==> src/rtl/restore_pkg.sv <==
// Shared types and constants for the CPU state-restore sequencer.
// Latency: n/a (package only).
// Backpressure: n/a (package only).
// Contents: FSM state enum, cpu_ctrl bit positions, per-phase control words,
// and a helper that maps a state to the control word it drives.
// The ERR state only exists when RESTORE_TIMEOUT_EN is defined.
package restore_pkg;

    typedef enum logic [3:0] {
        IDLE,
        RESET,
        ENTER,
        LOAD,
        FLUSH,
        UPDATE,
        SETTLE,
        RUN
`ifdef RESTORE_TIMEOUT_EN
        , ERR
`endif
    } state_t;

    // cpu_ctrl bit positions
    localparam int CTRL_RST_BIT     = 0;
    localparam int RESTORE_MODE_BIT = 1;
    localparam int REG_WRITE_BIT    = 2;
    localparam int REG_UPDATE_BIT   = 6;

    // Control words for each phase of the restore
    localparam logic [31:0] CTRL_HOLD    = 32'h0000_0001; // CPU_RST
    localparam logic [31:0] CTRL_RESTORE = 32'h0000_0003; // CPU_RST | RESTORE_MODE
    localparam logic [31:0] CTRL_LOAD    = 32'h0000_0007; // + REG_WRITE
    localparam logic [31:0] CTRL_UPDATE  = 32'h0000_0043; // CPU_RST | RESTORE_MODE | REG_UPDATE
    localparam logic [31:0] CTRL_RUN    = 32'h0000_0000;

    // Control word to present while in state s; IDLE keeps whatever was last driven.
    function automatic logic [31:0] ctrl_word(input state_t s, input logic [31:0] cur);
        logic [31:0] w;
        w = cur;
        case (s)
            RESET:       w = CTRL_HOLD;
            ENTER:       w = CTRL_RESTORE;
            LOAD, FLUSH: w = CTRL_LOAD;
            UPDATE:      w = CTRL_UPDATE;
            SETTLE:      w = CTRL_RESTORE;
            RUN:         w = CTRL_RUN;
`ifdef RESTORE_TIMEOUT_EN
            ERR:         w = CTRL_HOLD;
`endif
            default:     w = cur;
        endcase
        return w;
    endfunction

endpackage

==> src/rtl/restore_load_stage.sv <==
// LOAD-phase pop/capture stage: pops {addr,data} pairs from a FWFT FIFO into registered CPU writes.
// Latency: one cycle from an accepted pop to the matching cpu_write_enable pulse.
// Backpressure: pops only while load_active and words remain; stalls indefinitely on !dma_r_enable.
// Ports: load_init/n_words latch the word count; dma_re/dma_out/dma_r_enable form the FIFO read
// side; cpu_write_* is the registered CPU write port; last_xfer/remaining_zero feed the FSM.
module restore_load_stage
    import restore_pkg::*;
#(
    parameter int CNT_W = 16
) (
    input  logic             clk,
    input  logic             nreset,
    input  logic             load_active,
    input  logic             abort,
    input  logic             load_init,
    input  logic [CNT_W-1:0] n_words,
    input  logic [63:0]      dma_out,
    input  logic             dma_r_enable,
    output logic             dma_re,
    output logic             last_xfer,
    output logic             remaining_zero,
    output logic [31:0]      cpu_write_addr,
    output logic [31:0]      cpu_write_data,
    output logic             cpu_write_enable
);

    logic [CNT_W-1:0] remaining;
    logic             xfer;

    assign remaining_zero = (remaining == '0);

    // Combinational pop: dropping as soon as the count hits zero avoids an over-read.
    // Abort also masks it so the head word stays in the FIFO for the next attempt.
    assign dma_re    = load_active && !abort && !remaining_zero;
    assign xfer      = dma_re && dma_r_enable;
    assign last_xfer = xfer && (remaining == CNT_W'(1));

    always_ff @(posedge clk or negedge nreset) begin
        if (!nreset) begin
            remaining        <= '0;
            cpu_write_addr   <= '0;
            cpu_write_data   <= '0;
            cpu_write_enable <= 1'b0;
        end else begin
            // xfer implies remaining != 0, so the count never wraps
            if (load_init) begin
                remaining <= n_words;
            end else if (xfer) begin
                remaining <= remaining - CNT_W'(1);
            end

            cpu_write_enable <= xfer;
            if (xfer) begin
                cpu_write_addr <= dma_out[63:32];
                cpu_write_data <= dma_out[31:0];
            end
        end
    end

endmodule

==> src/rtl/restore_seq.sv <==
// CPU state-restore sequencer: reset CPU, enter restore mode, load N pairs, update regs, run.
// Latency: RST_CYCLES + ENTER_CYCLES + N + 1 + UPD_CYCLES + 2 cycles from start to done (no stalls).
// Backpressure: LOAD waits on dma_r_enable; with RESTORE_TIMEOUT_EN a stall of TIMEOUT_CYCLES goes to ERR.
// Ports: start/abort/n_words control; dma_* is the FIFO read side; cpu_write_*/cpu_ctrl drive
// the CPU; busy/done/error report status. Optional macro: RESTORE_TIMEOUT_EN (stall timeout + ERR).
module restore_seq
    import restore_pkg::*;
#(
    parameter int RST_CYCLES     = 10,
    parameter int ENTER_CYCLES   = 10,
    parameter int UPD_CYCLES     = 2000,
    parameter int CNT_W          = 16,
    parameter int TIMEOUT_CYCLES = 4096
) (
    input  logic             clk,
    input  logic             nreset,
    input  logic             start,
    input  logic             abort,
    input  logic [CNT_W-1:0] n_words,
    input  logic [63:0]      dma_out,
    input  logic             dma_r_enable,
    output logic             dma_re,
    output logic [31:0]      cpu_write_addr,
    output logic [31:0]      cpu_write_data,
    output logic             cpu_write_enable,
    output logic [31:0]      cpu_ctrl,
    output logic             busy,
    output logic             done,
    output logic             error
);

    localparam int TMR_MAX_A = (RST_CYCLES > ENTER_CYCLES) ? RST_CYCLES : ENTER_CYCLES;
    localparam int TMR_MAX   = (TMR_MAX_A > UPD_CYCLES) ? TMR_MAX_A : UPD_CYCLES;
    localparam int TMR_W     = $clog2(TMR_MAX + 1);

    state_t           state;
    state_t           state_next;
    logic [TMR_W-1:0] tmr;
    logic             tmr_done;
    logic             start_ok;
    logic             load_init;
    logic             last_xfer;
    logic             remaining_zero;

    // Timer value loaded on entry so the state lasts exactly its cycle count.
    function automatic logic [TMR_W-1:0] tmr_reload(input state_t s);
        logic [TMR_W-1:0] v;
        v = '0;
        case (s)
            RESET:   v = TMR_W'(RST_CYCLES - 1);
            ENTER:   v = TMR_W'(ENTER_CYCLES - 1);
            UPDATE:  v = TMR_W'(UPD_CYCLES - 1);
            default: v = '0;
        endcase
        return v;
    endfunction

    assign tmr_done = (tmr == '0);
    assign busy     = (state != IDLE);

`ifdef RESTORE_TIMEOUT_EN
    assign start_ok = (state == IDLE) || (state == ERR);
`else
    assign start_ok = (state == IDLE);
`endif

    // Abort beats a coincident start
    assign load_init = start && !abort && start_ok;

    restore_load_stage #(
        .CNT_W (CNT_W)
    ) u_load (
        .clk              (clk),
        .nreset           (nreset),
        .load_active      (state == LOAD),
        .abort            (abort),
        .load_init        (load_init),
        .n_words          (n_words),
        .dma_out          (dma_out),
        .dma_r_enable     (dma_r_enable),
        .dma_re           (dma_re),
        .last_xfer        (last_xfer),
        .remaining_zero   (remaining_zero),
        .cpu_write_addr   (cpu_write_addr),
        .cpu_write_data   (cpu_write_data),
        .cpu_write_enable (cpu_write_enable)
    );

`ifdef RESTORE_TIMEOUT_EN
    localparam int STALL_W = $clog2(TIMEOUT_CYCLES + 1);

    logic [STALL_W-1:0] stall_cnt;
    logic               stall_hit;

    // Counts only cycles where a pop is wanted but the FIFO is empty.
    assign stall_hit = (state == LOAD) && dma_re && !dma_r_enable &&
                       (stall_cnt == STALL_W'(TIMEOUT_CYCLES - 1));

    always_ff @(posedge clk or negedge nreset) begin
        if (!nreset) begin
            stall_cnt <= '0;
            error     <= 1'b0;
        end else begin
            if (state != LOAD || (dma_re && dma_r_enable)) begin
                stall_cnt <= '0;
            end else if (dma_re && !dma_r_enable) begin
                stall_cnt <= stall_cnt + STALL_W'(1);
            end

            if (abort || load_init) begin
                error <= 1'b0;
            end else if (stall_hit) begin
                error <= 1'b1;
            end
        end
    end
`else
    assign error = 1'b0;
`endif

    always_comb begin
        state_next = state;
        if (abort) begin
            state_next = IDLE;
        end else begin
            case (state)
                IDLE:    if (start) state_next = RESET;
                RESET:   if (tmr_done) state_next = ENTER;
                ENTER:   if (tmr_done) state_next = remaining_zero ? UPDATE : LOAD;
                LOAD: begin
                    if (last_xfer) begin
                        state_next = FLUSH;
                    end
`ifdef RESTORE_TIMEOUT_EN
                    else if (stall_hit) begin
                        state_next = ERR;
                    end
`endif
                end
                FLUSH:   state_next = UPDATE;
                UPDATE:  if (tmr_done) state_next = SETTLE;
                SETTLE:  state_next = RUN;
                RUN:     state_next = IDLE;
`ifdef RESTORE_TIMEOUT_EN
                ERR:     if (start) state_next = RESET;
`endif
                default: state_next = IDLE;
            endcase
        end
    end

    always_ff @(posedge clk or negedge nreset) begin
        if (!nreset) begin
            state    <= IDLE;
            tmr      <= '0;
            cpu_ctrl <= CTRL_HOLD;
            done     <= 1'b0;
        end else begin
            state <= state_next;

            if (state_next != state) begin
                tmr <= tmr_reload(state_next);
            end else if (!tmr_done) begin
                tmr <= tmr - TMR_W'(1);
            end

            // cpu_ctrl is registered from the next state so it lines up with the state itself.
            // Abort re-asserts CPU reset; a lone abort in IDLE leaves the word untouched.
            if (abort && (state != IDLE || start)) begin
                cpu_ctrl <= CTRL_HOLD;
            end else begin
                cpu_ctrl <= ctrl_word(state_next, cpu_ctrl);
            end

            done <= (state_next == RUN);
        end
    end

endmodule

==> config.mk <==
export PLATFORM = asap7
export DESIGN_NAME = restore_seq
export DESIGN_NICKNAME = d
export VERILOG_FILES = /design/src/rtl/restore_pkg.sv /design/src/rtl/restore_load_stage.sv /design/src/rtl/restore_seq.sv
export SDC_FILE = /design/constraint.sdc
export NUM_CORES = 1
export LEC_CHECK = 0
export ABC_AREA = 1
export ABC_CLOCK_PERIOD_IN_PS = 470
export BUFFER_PORTS_ARGS = -buffer_cell BUFx3_ASAP7_75t_R
export CAP_MARGIN = 10
export CORE_MARGIN = 1
export CORE_UTILIZATION = 39
export CORNER = BC
export DETAILED_ROUTE_END_ITERATION = 10
export PLACE_DENSITY = 0.67
export REMOVE_ABC_BUFFERS = 1
export SLEW_MARGIN = 30
export SYNTH_ARGS = -nofsm -noshare
export SYNTH_HDL_FRONTEND = slang
export SYNTH_SLANG_ARGS = --single-unit
export TNS_END_PERCENT = 5
==> constraint.sdc <==
# times in ps, capacitances in fF
create_clock -name clk -period 470 [get_ports clk]
set_input_delay 141 -clock clk [delete_from_list [all_inputs] [get_ports clk]]
set_output_delay 141 -clock clk [all_outputs]
set_load 5 [all_outputs]
# ---- Word-level counts from Yosys, hierarchy flattened
# Index checks and enable logic that the tools add are counted.
dict set report totals {
  input_bits 85
  ff_bits 129
  word_cells 60
  output_inout_bits 101
}
dict set report op_classes {
  n_mux 15
  n_reduce_logical 19
  add_sub_neg 2
  n_eq_ne 16
}
# cell n
set op_table {}
lappend op_table {{32-bit one-hot mux with 5 select lines} 1}
lappend op_table {{16-bit 2-to-1 mux} 2}
lappend op_table {{32-bit 2-to-1 mux} 1}
lappend op_table {{4-bit by 3-bit equality test with 1-bit output, second input constant} 7}
lappend op_table {{4-bit one-hot mux with 7 select lines} 1}
lappend op_table {{4-bit 2-to-1 mux} 6}
lappend op_table {{11-bit 2-to-1 mux} 2}
lappend op_table {{11-bit one-hot mux with 2 select lines} 1}
lappend op_table {{16-bit by 1-bit equality test with 1-bit output, second input constant} 1}
lappend op_table {{4-bit by 2-bit equality test with 1-bit output, second input constant} 4}
lappend op_table {{16-bit zero test} 1}
lappend op_table {{16-bit by 1-bit subtractor with 16-bit output, second input constant} 1}
lappend op_table {{11-bit zero test} 1}
lappend op_table {{11-bit by 1-bit subtractor with 11-bit output, second input constant} 1}
lappend op_table {{4-bit by 1-bit equality test with 1-bit output, second input constant} 2}
lappend op_table {{1-bit logical AND} 7}
lappend op_table {{6-bit nonzero test} 1}
lappend op_table {{2-bit OR reduction} 3}
lappend op_table {{4-bit zero test} 1}
lappend op_table {{4-bit != test} 1}
lappend op_table {{4-bit nonzero test} 1}
lappend op_table {{3-bit 2-to-1 mux} 1}
lappend op_table {{1-bit zero test} 2}
lappend op_table {{2-bit by 1-bit != test with 1-bit output, second input constant} 1}
lappend op_table {{other kinds (2)} 2}

# ---- Depth between registers and ports, before layout
# Gate-level depths: netlist of the first run.
dict set report depth {
  word_depth 12
  ltp_mapped 15
  mapped_depth_nobuf 14
}

# ---- By module
# From an unflattened synthesis of the first run, not the netlist that was laid out.
dict set report unflattened {
  hier_cells 606
  area_unflattened_um2 81.867
}
# mod cells_each area_each_um2 seq_area_each_um2 n_inst
set modules_own_cells {}
lappend modules_own_cells {restore_load_stage 437 59.588 30.705 1}
lappend modules_own_cells {restore_seq 169 22.278 7.203 1}

# ---- Least setup slack after synthesis of the first run
# OpenSTA, ideal clock, no wires.
dict set report synth_timing {
  path_kind {input to output}
  startpoint {in abort}
  endpoint {out dma_re}
  t_required_ps 329.0
  slack_ps 114.0
  arrival_time_ps 215.0
  cell_stages 4
  cell_sequence {INVx1 -> AND3x1 -> OAI21x1 -> INVx1}
}
dict set report synth_via {
  elab_chain_cells 3
}
# item line_no
set synth_rtl {}
lappend synth_rtl {{start: declaration} restore_seq.sv:18} ;# input logic abort,
lappend synth_rtl {{1-bit zero test} restore_load_stage.sv:34} ;# assign dma_re = load_active && !abort && !remaining_zero;
lappend synth_rtl {{1-bit logical AND (2 in a row)} restore_load_stage.sv:34}
lappend synth_rtl {{end: declaration} restore_seq.sv:22} ;# output logic dma_re,
# No other way between the ends.

# ---- Worst setup path after layout of the first run
# Same ends and word-level chain as after synthesis.

==> impl_metrics.toml, run 1 <==
[run_status]
status = "finished clean"

[setup_path]
r2r-start = "u_load.remaining[0]"
crit_arrival_ps = 246
crit_chain = "BUFx3 -> INVx1 -> AND3x1 -> OAI21x1 -> INVx1 -> BUFx3"
critPathMaxFanout = 5
r2r_slack_ps = 147
critPathSlowestCell = "AND3x1"
crit_path_start_kind = "input port"
r2r-end = "tmr[7]"
slowest_delay_ps = 24
cp-end-kind = "output port"
required_ps = 329
crit_type = "input port to output port"
cp_top_family = "buffers and inverters"
cp_num_buf_inv = 4
r2r_cells = 11

[synthesis]
synth_seq_cells = 100
ys_seq_area_share_pct = 48.2
synth_cells = 575
syn_area_sq_um = 78.7
synth_cell_types = 34
yosysWarnings = 1
avgSynthCellArea_sq_um = 0.137

[floorplan]
start_util_pct = 39.6
ioPinCount = 186
rows = 52
die_h_um = 16.2
core_sq_um = 199
die-area_sq_um = 263
dieWidth_um = 16.2

[layout]
drive_gt1_share_pct = 26.8
final_cell_mix = "BUFx3 (158), INVx1 (110), DFFASRHQNx1 (100), TIEHIx1 (100), NOR2x1 (89)"
final_common_cell = "BUFx3"
area_growth_pct = 26.2
diodes = 0
multi_input_area_sq_um = 32.0
nNetsFinal = 908
fill_cells = 1094
seq_area_sq_um = 37.9

[min_path]
worstHoldPathCells = 1
hold_path.class = "register to register"
min_from = "u_load.remaining[7]"
worstHoldEndpoint = "u_load.remaining[7]"

[cts]
clock_latency_ps = 50
ctsLongestPathBuffers = 2
cts_made_buffers = 9
clk_pin_slew_worst_paths_ps = 23
post_cts_resized = 0
cts.sinks = 100
cts_setup_buffers = 0
holdBufCountCts = 0
htreeDepth = 3
clockRootBuffer = "BUFx4"
cts_tree = "built"

[power]
ir_worst_vdd_mv = 3.43
power.density_nw_per_um2 = 16700
total_power_w = 0.00166
leakagePower_nw = 54.3

[grt]
overflow = 0
grt_max_degree = 95
grt_pass1_vias = 4999
grt_first_pass_wirelength_mm = 2.53
grt_use_total_pct = 7.40

[detailed_routing]
vias = 5465
vias_per_cell = 5.87
wl_per_cell_um = 1.73
firstDrtPassIters = 4
drtIter0Drc = 125
wirelength_mm = 1.61
drc_errors = 0
ant_nets = 0

[timing]
relSlewSlack_pct = 42.4
fin_crit_sh_pct = 82.3
worstMarginPinSlew_ps = 184
max_freq_ghz = 2.59
maxSlewViolCount = 0
setup_viol = 0
rsz0062_at_grt = "no"
hold_viol = 0
finalCriticalPeriod_ps = 387
fin_skew_ps = 4.15
fin_setup_tns_ps = 0
fin_hold_ws_ps = 39.9

[run]
maxCapViolations = 0

[place]
place.gp.congestion = 0.557
hpwl_mm = 1.25
io_buffers = 156
cell families after synthesis:
family | after synthesis | share of synthesized area (%)
compound gates | 138 | 17.7
xor+xnor | 12 | 2.45
buf+inv | 161 | 11.0
flops | 100 | 48.2
other cells | 2 | 0.111
simple gates | 162 | 20.6
metrics by stage:
stage               area (sq um)  util (%)  worst slack, ps  std cells
floorplan                   80.5         -            -48.9        652
global placement            97.6      49.1             66.3        916
detailed placement          97.6      49.1             63.2        916
CTS                         99.3      50.0             84.2        931
global route                99.3      50.0             78.9        931
finish                      99.3      50.0             83.4        931
state kept, by name, summed over array words and instances, names as in the netlist:
register                 cells
cpu_ctrl                     4
u_load.remaining            16
u_load.cpu_write_data       32
tmr                         11
u_load.cpu_write_enable      1
state                        3
u_load.cpu_write_addr       32
done                         1
cells in the mapped netlist (all sizes together):
library cell | n | area, sq um
AOI21 | 17 | 1.98
AO221 | 5 | 0.729
DFFASRHQN | 100 | 37.9
OA21 | 7 | 0.714
TIEHI | 1 | 0.0437
BUF | 50 | 3.76
NAND3 | 11 | 1.90
NOR3 | 3 | 0.612
AOI22 | 2 | 0.292
NOR2 | 94 | 8.51
OAI21 | 17 | 1.98
AND5 | 1 | 0.117
TIELO | 1 | 0.0437
XOR2 | 10 | 1.60
AND3 | 10 | 0.889
OAI22 | 3 | 0.437
NAND2 | 27 | 2.71
AND4 | 3 | 0.306
AO32 | 3 | 0.350
OR4 | 1 | 0.102
AND2 | 11 | 0.962
XNOR2 | 2 | 0.321
OR5 | 1 | 0.117
OA211 | 2 | 0.233
INV | 111 | 4.87
AO21 | 82 | 7.17
report_power, final:
group / internal (W) / total, W / switching [W] / leakage, nW
Combinational: 0.000386 / 0.000871 / 0.000484 / 40.9
Sequential: 0.000501 / 0.000618 / 0.000117 / 12.2
Clock: 0.0000559 / 0.000171 / 0.000115 / 1.12
routing by layer:
| metal | routed length [um] | vias to the layer above | share of wire, % | track usage (%) |
|---|---|---|---|---|
| M7 | 0 | - | 0 | 0 |
| M6 | 0 | 0 | 0 | 0 |
| M5 | 76 | 0 | 4.7 | 2.82 |
| M4 | 173 | 94 | 11 | 2.35 |
| M3 | 694 | 298 | 43 | 13.2 |
| M2 | 663 | 2945 | 41 | 18.3 |
| M1 | - | 2128 | - | - |
final cells by class:
class	count	area share [%]
clock buffer	9	0.925
sequential	100	38.2
tap	104	3.05
clock inverter	6	0.778
tie	129	5.68
multi-input combinational	312	32.3
inverter	111	4.90
timing repair buffer	160	14.2
worst max-delay path by stage:
stage / depth (start not counted) / slack [ps] / endpoint / start
global placement: 11 / 66 / tmr[8] / abort
detailed placement: 11 / 63 / tmr[7] / abort
floorplan: 10 / -49 / tmr[1] / abort
finish: 6 / 83 / dma_re / abort
CTS: 6 / 84 / dma_re / abort
global route: 6 / 79 / dma_re / abort
worst register-to-register path: stages, from the launching register on:
cell and delay, ps:
DFFASRHQNx1 59, NAND2x2 21, NOR2x2 16, NAND2x2 17, OAI21x1 16, NOR2x2 37, AOI21x1 22, OAI21x1 30
XOR2x2 32, NAND2x2 17, OAI21x1 28, AOI21x1 15
No activity file was read; power rests on OpenSTA's default activity.
==> inputs of run 2 (changes only) <==
Settings changed: ABC_AREA 1 to 0, ABC_CLOCK_PERIOD_IN_PS 470 to 343, PLACE_DENSITY 0.67 to 0.7.
Clock period 470 ps to 343 ps, I/O delays scaled along.
==> impl_metrics.toml, run 2 <==
[layout]
drive_gt1_share_pct = 36.9
reg.largest.list = "u_load.cpu_write_addr x32, u_load.cpu_write_data x32, u_load.remaining x16"
fin_cells = 891
area_growth_pct = 28.2
diodes = 0
nNetsFinal = 869
final_common_cell = "BUFx3"
final_cell_mix = "BUFx3 (161), DFFASRHQNx1 (100), TIEHIx1 (100), AO21x1 (83), INVx1 (81)"

[power]
power.density_nw_per_um2 = 20200
ir_worst_vdd_mv = 4.38
leakagePower_nw = 48.8

[detailed_routing]
wl_m4_um = 173
firstDrtPassIters = 4
wl_m2_um = 627
wl_per_cell_um = 1.83
vias_per_cell = 6.20
drtIter0Drc = 153
vias = 5528
dr_wl_m3_um = 711
ant_nets = 0
drc_errors = 0
wirelength_mm = 1.63

[synthesis]
yosysTopAreaCell = "DFFASRHQNx1"
syn_area_sq_um = 75.3
synth_cells = 536
synth.area.top_cells = "DFFASRHQNx1 (50%), AO21x1 (9.6%), AND2x2 (8.9%), INVx1 (4.8%), BUFx2 (4.6%)"
synth_cell_types = 34
synth_flop_cell = "DFFASRHQNx1"
yosysWarnings = 1
yosysTopAreaCellShare_pct = 50.4
avgSynthCellArea_sq_um = 0.140
async_reset_ff_share_pct = 100
synth_seq_cells = 100
ys_top_cells_by_count = "DFFASRHQNx1 (100), AO21x1 (83), INVx1 (82)"
synth_most_common_cell = "DFFASRHQNx1"
ys_seq_area_share_pct = 50.4

[grt]
grt_use_total_pct = 7.81
grt_pass1_vias = 5114
overflow = 0
grt_first_pass_wirelength_mm = 2.50
grt_max_degree = 66

[timing]
finalCriticalPeriod_ps = 327
fin_crit_sh_pct = 95.4
worstMarginPinSlew_ps = 175
setup_viol = 0
max_freq_ghz = 3.06
maxSlewViolCount = 0
rsz0062_at_grt = "no"
fin_skew_ps = 4.25
hold_viol = 0
relSlewSlack_pct = 45.4
fin_hold_ws_ps = 39.8

[min_path]
min_from = "cpu_ctrl[0]"
hold_path.class = "register to register"
worstHoldPathCells = 1

[setup_path]
cp-end-kind = "output port"
required_ps = 240
crit_arrival_ps = 224
r2r-end = "tmr[1]"
slowest_delay_ps = 72
cp_num_buf_inv = 2
crit_path_start_kind = "register"
endpoint = "dma_re"
r2r_cells = 7
critPathMaxFanout = 12
critPathSlowestCell = "DFFASRHQNx1"
r2r_slack_ps = 51
crit_chain = "INVx1 -> AND3x1 -> OA21x2 -> BUFx3"
worst-path-stages = 4
cp_top_family = "flip-flops"
crit_type = "register to output port"
r2r-start = "state[2]"
cp-startpoint = "state[1]"

[floorplan]
die_h_um = 15.9
ioPinCount = 186
start_util_pct = 39.5
rows = 51
die-area_sq_um = 253
core_sq_um = 190
dieWidth_um = 15.9

[cts]
cts.sinks = 100
clock_latency_ps = 51
cts_setup_buffers = 0
post_cts_resized = 0
cts_tree = "built"
clockRootBuffer = "BUFx4"
cts_made_buffers = 9
holdBufCountCts = 0
clk_pin_slew_worst_paths_ps = 24
htreeDepth = 3
ctsLongestPathBuffers = 2

[run_status]
status = "finished clean"

[place]
io_buffers = 156
hpwl_mm = 1.22
placedCellCount = 875
place.gp.congestion = 0.562

[run]
maxCapViolations = 0
run 2: cell count changes in the layout (fill, tap and decap cells not counted), sizes merged, moves of 12 or more:
cell   previous run  this run
AND2             11        77
AND3             10        22
NAND2            27        14
INV             116        86
NOR2             94         7
OAI21            17         0
OR3               0        18
run 2: stage by stage:
step / area, sq um / TNS, ps / worst slack, ps / util, % / power [W]
after floorplan: 76.9 / -14523 / -221 / - / 0.00141
after global placement: 94.1 / 0 / 32.6 / 49.4 / 0.00170
after detailed placement: 94.1 / 0 / 31.2 / 49.4 / 0.00171
after CTS: 96.5 / 0 / 15.7 / 50.7 / 0.00196
after global routing: 96.5 / 0 / 8.57 / 50.7 / 0.00202
final: 96.5 / 0 / 15.7 / 50.7 / 0.00195
run 2: worst reg2reg max path, stage delays in order, from the launching register on:
cell and delay (ps):
DFFASRHQNx1 69, INVx1 28, OR5x1 45, OA33x2 30, OA211x2 26, OA211x2 31
NAND2x1 24, AO22x1 25
run 2: cell type report:
type	count	area, sq um
clock buffer	9	0.919
clock inverter	7	1.43
fill	1013	93.9
inverter	82	3.60
multi-input combinational	300	29.8
sequential	100	37.9
tap	102	2.97
tie	129	5.64
timing repair buffer	162	14.2
run 2: kinds of logic after synthesis:
family	after synthesis	share of synthesized area, %
AOI/OAI and AO/OA	127	17.5
DFF	100	50.4
xor gates and xnor gates	12	2.56
buffers and inverters	134	9.97
and+or+nand+nor	161	19.5
other	2	0.116
run 2: how the worst min path moves through the flow:
| stage | slack (ps) | to |
|---|---|---|
| floorplan | 38 | cpu_ctrl[0] |
| detailed placement | 40 | cpu_ctrl[0] |
| global route | 42 | cpu_ctrl[0] |
| CTS | 40 | cpu_ctrl[0] |
| finish | 40 | cpu_ctrl[0] |
| global placement | 40 | cpu_ctrl[0] |
run 2: metal layers:
| layer | vias up | GRT usage (%) | part of all wire, % |
|---|---|---|---|
| M1 | 2091 | - | - |
| M2 | 2964 | 18.6 | 39 |
| M3 | 363 | 14.1 | 44 |
| M4 | 110 | 2.42 | 11 |
| M5 | 0 | 3.70 | 7.1 |
| M6 | 0 | 0 | 0 |
| M7 | - | 0 | 0 |
run 2: where the power goes:
group / internal, W / switching (W)
combinational: 0.000445 / 0.000536
clock: 0.0000833 / 0.000176
sequential: 0.000619 / 0.0000934
==> inputs of run 3 (changes only) <==
Settings changed: PLACE_DENSITY 0.7 to 0.69, SYNTH_HIERARCHICAL set to 1, SYNTH_MINIMUM_KEEP_SIZE set to 0.
==> impl_metrics.toml, run 3 <==
[run_status]
status = "finished clean"

[synthesis]
synth_seq_cells = 100
synth_most_common_cell = "DFFASRHQNx1"
synth.area.top_cells = "DFFASRHQNx1 (46%), OA21x2 (8.9%), OR3x1 (7.7%), INVx1 (5.0%), BUFx2 (5.0%)"
ys_top_cells_by_count = "DFFASRHQNx1 (100), INVx1 (94), OR3x1 (72)"
syn_area_sq_um = 81.7
async_reset_ff_share_pct = 100
ys_seq_area_share_pct = 46.4
yosysWarnings = 33
yosysTopAreaCell = "DFFASRHQNx1"
yosysTopAreaCellShare_pct = 46.4
synth_cells = 577
synth_cell_types = 44
avgSynthCellArea_sq_um = 0.142
synth_flop_cell = "DFFASRHQNx1"

[place]
post_dp_cell_area_sq_um = 101
dp_slack_ps = -11.7
placedCellCount = 926
io_buffers = 156
place.gp.congestion = 0.546
hpwl_mm = 1.28

[power]
power.density_nw_per_um2 = 22700
total_power_w = 0.00233
p_clk_share_pct = 11.5
ir_worst_vdd_mv = 4.82
pwr-share-comb_pct = 55.6
p_seq_share_pct = 32.9
power.switching_w = 0.000916
leakagePower_nw = 50.7
p_sw_share_pct = 39.2
p_int_w = 0.00142

[setup_path]
critPathMaxFanout = 8
crit_arrival_ps = 364
r2r_slack_ps = 15
cp-end-kind = "register"
required_ps = 380
crit_type = "register to register"
crit_path_start_kind = "register"
r2r-start = "state[0]"
cp-startpoint = "state[0]"

[layout]
fill_cells = 1077
final_area_sq_um = 103
final_common_cell = "BUFx3"
nNetsFinal = 916
drive_gt1_share_pct = 40.9
diodes = 0
fin_cells = 942
final_cell_mix = "BUFx3 (181), DFFASRHQNx1 (100), TIEHIx1 (100), INVx1 (94)"
reg.largest.list = "u_load/cpu_write_addr x32, u_load/cpu_write_data x32, u_load/remaining x16"
area_growth_pct = 25.8

[cts]
cts_made_buffers = 9
clockRootBuffer = "BUFx4"
ctsLongestPathBuffers = 2
cts.sinks = 100
post_cts_resized = 0
clk_pin_slew_worst_paths_ps = 23
clock_latency_ps = 49
htreeDepth = 3
cts_setup_buffers = 0
cts_tree = "built"
holdBufCountCts = 0

[timing]
finalCriticalPeriod_ps = 328
fin_ws_ps = 15.2
maxSlewViolCount = 0
worstMarginPinSlew_ps = 223
setup_viol = 0
fin_skew_ps = 3.82
max_freq_ghz = 3.05
hold_viol = 0
fin_crit_sh_pct = 95.6
relSlewSlack_pct = 30.2
rsz0062_at_grt = "no"

[grt]
grt_use_total_pct = 7.97
grt_max_degree = 78
overflow = 0
grt_first_pass_wirelength_mm = 2.81
grt_pass1_vias = 5604

[detailed_routing]
wirelength_mm = 1.79
ant_nets = 0
vias_per_cell = 6.56
wl_per_cell_um = 1.90
drc_errors = 0
drtIter0Drc = 122
firstDrtPassIters = 4
vias = 6180

[run]
maxCapViolations = 0

[min_path]
min_from = "cpu_ctrl[0]"
hold_path.class = "register to register"

[floorplan]
ioPinCount = 186
die_h_um = 16.5
dieWidth_um = 16.5
die-area_sq_um = 271
core_sq_um = 206
start_util_pct = 39.6
rows = 53
run 3: power groups by stage:
stage	clock network (W)	logic (W)	registers [W]
3_3_place_gp	0	0.00130	0.000779
2_1_floorplan	0	0.000901	0.000795
6_report	0.000268	0.00130	0.000767
5_1_grt	0.000285	0.00135	0.000778
3_5_place_dp	0	0.00130	0.000781
4_1_cts	0.000273	0.00130	0.000768
run 3: worst paths after layout:
path,to,depth (start not counted)
setup / recovery,tmr[0],13
hold / removal,cpu_ctrl[0],1
setup reg to reg,tmr[0],13
hold reg to reg,cpu_ctrl[0],1
max in group asynchronous,u_load/remaining[12],2
min in group asynchronous,u_load/cpu_write_addr[23],1
run 3: final cells by class:
type                            instances  area [sq um]  share of cell area [%]
Clock buffer                           12          1.50                    1.46
Clock inverter                          4         0.350                   0.340
Inverter                               94          4.11                    4.00
Multi-Input combinational cell        314          34.1                    33.1
Sequential cell                       100          37.9                    36.9
Tap cell                              106          3.09                    3.01
Tie cell                              129          5.64                    5.49
Timing Repair Buffer                  183          16.1                    15.7
run 3: cells by family (layout without fill, tap and decap cells):
family,Yosys count,after routing,synth area share (%)
and+or+nand+nor,178,178,21.3
buffers and inverters,160,293,11.7
DFF,100,100,46.4
AOI/OAI and AO/OA,128,128,18.8
other,3,129,0.161
xor gates and xnor gates,8,8,1.59
run 3: worst max-delay path: stages (launching register included):
cell	delay, ps
DFFASRHQNx1	48
NOR2x1	17
AND2x2	21
INVx1	10
OR3x2	28
NOR2x2	8
AND5x1	33
INVx1	12
OAI21x1	12
AND4x2	30
XNOR2x1	18
AND5x2	37
AND2x4	21
AO21x2	16
run 3: stage by stage:
stage / setup TNS (ps) / util, % / hold WS (ps)
after floorplan: -10308 / - / 38.2
after global placement: -73.0 / 48.9 / 39.8
after detailed placement: -97.6 / 48.9 / 40.9
after CTS: 0 / 49.8 / 41.2
after global routing: 0 / 49.8 / 42.3
final: 0 / 49.8 / 40.7
run 3: per-layer routing:
| metal | part of all wire [%] | GRT usage [%] | wire length, um | vias up |
|---|---|---|---|---|
| M7 | 0 | 0 | 0 | - |
| M6 | 0 | 0 | 0 | 0 |
| M5 | 4.0 | 2.14 | 72 | 0 |
| M4 | 13 | 2.77 | 233 | 82 |
| M3 | 43 | 13.9 | 768 | 408 |
| M2 | 40 | 20.8 | 712 | 3383 |
| M1 | - | - | - | 2307 |
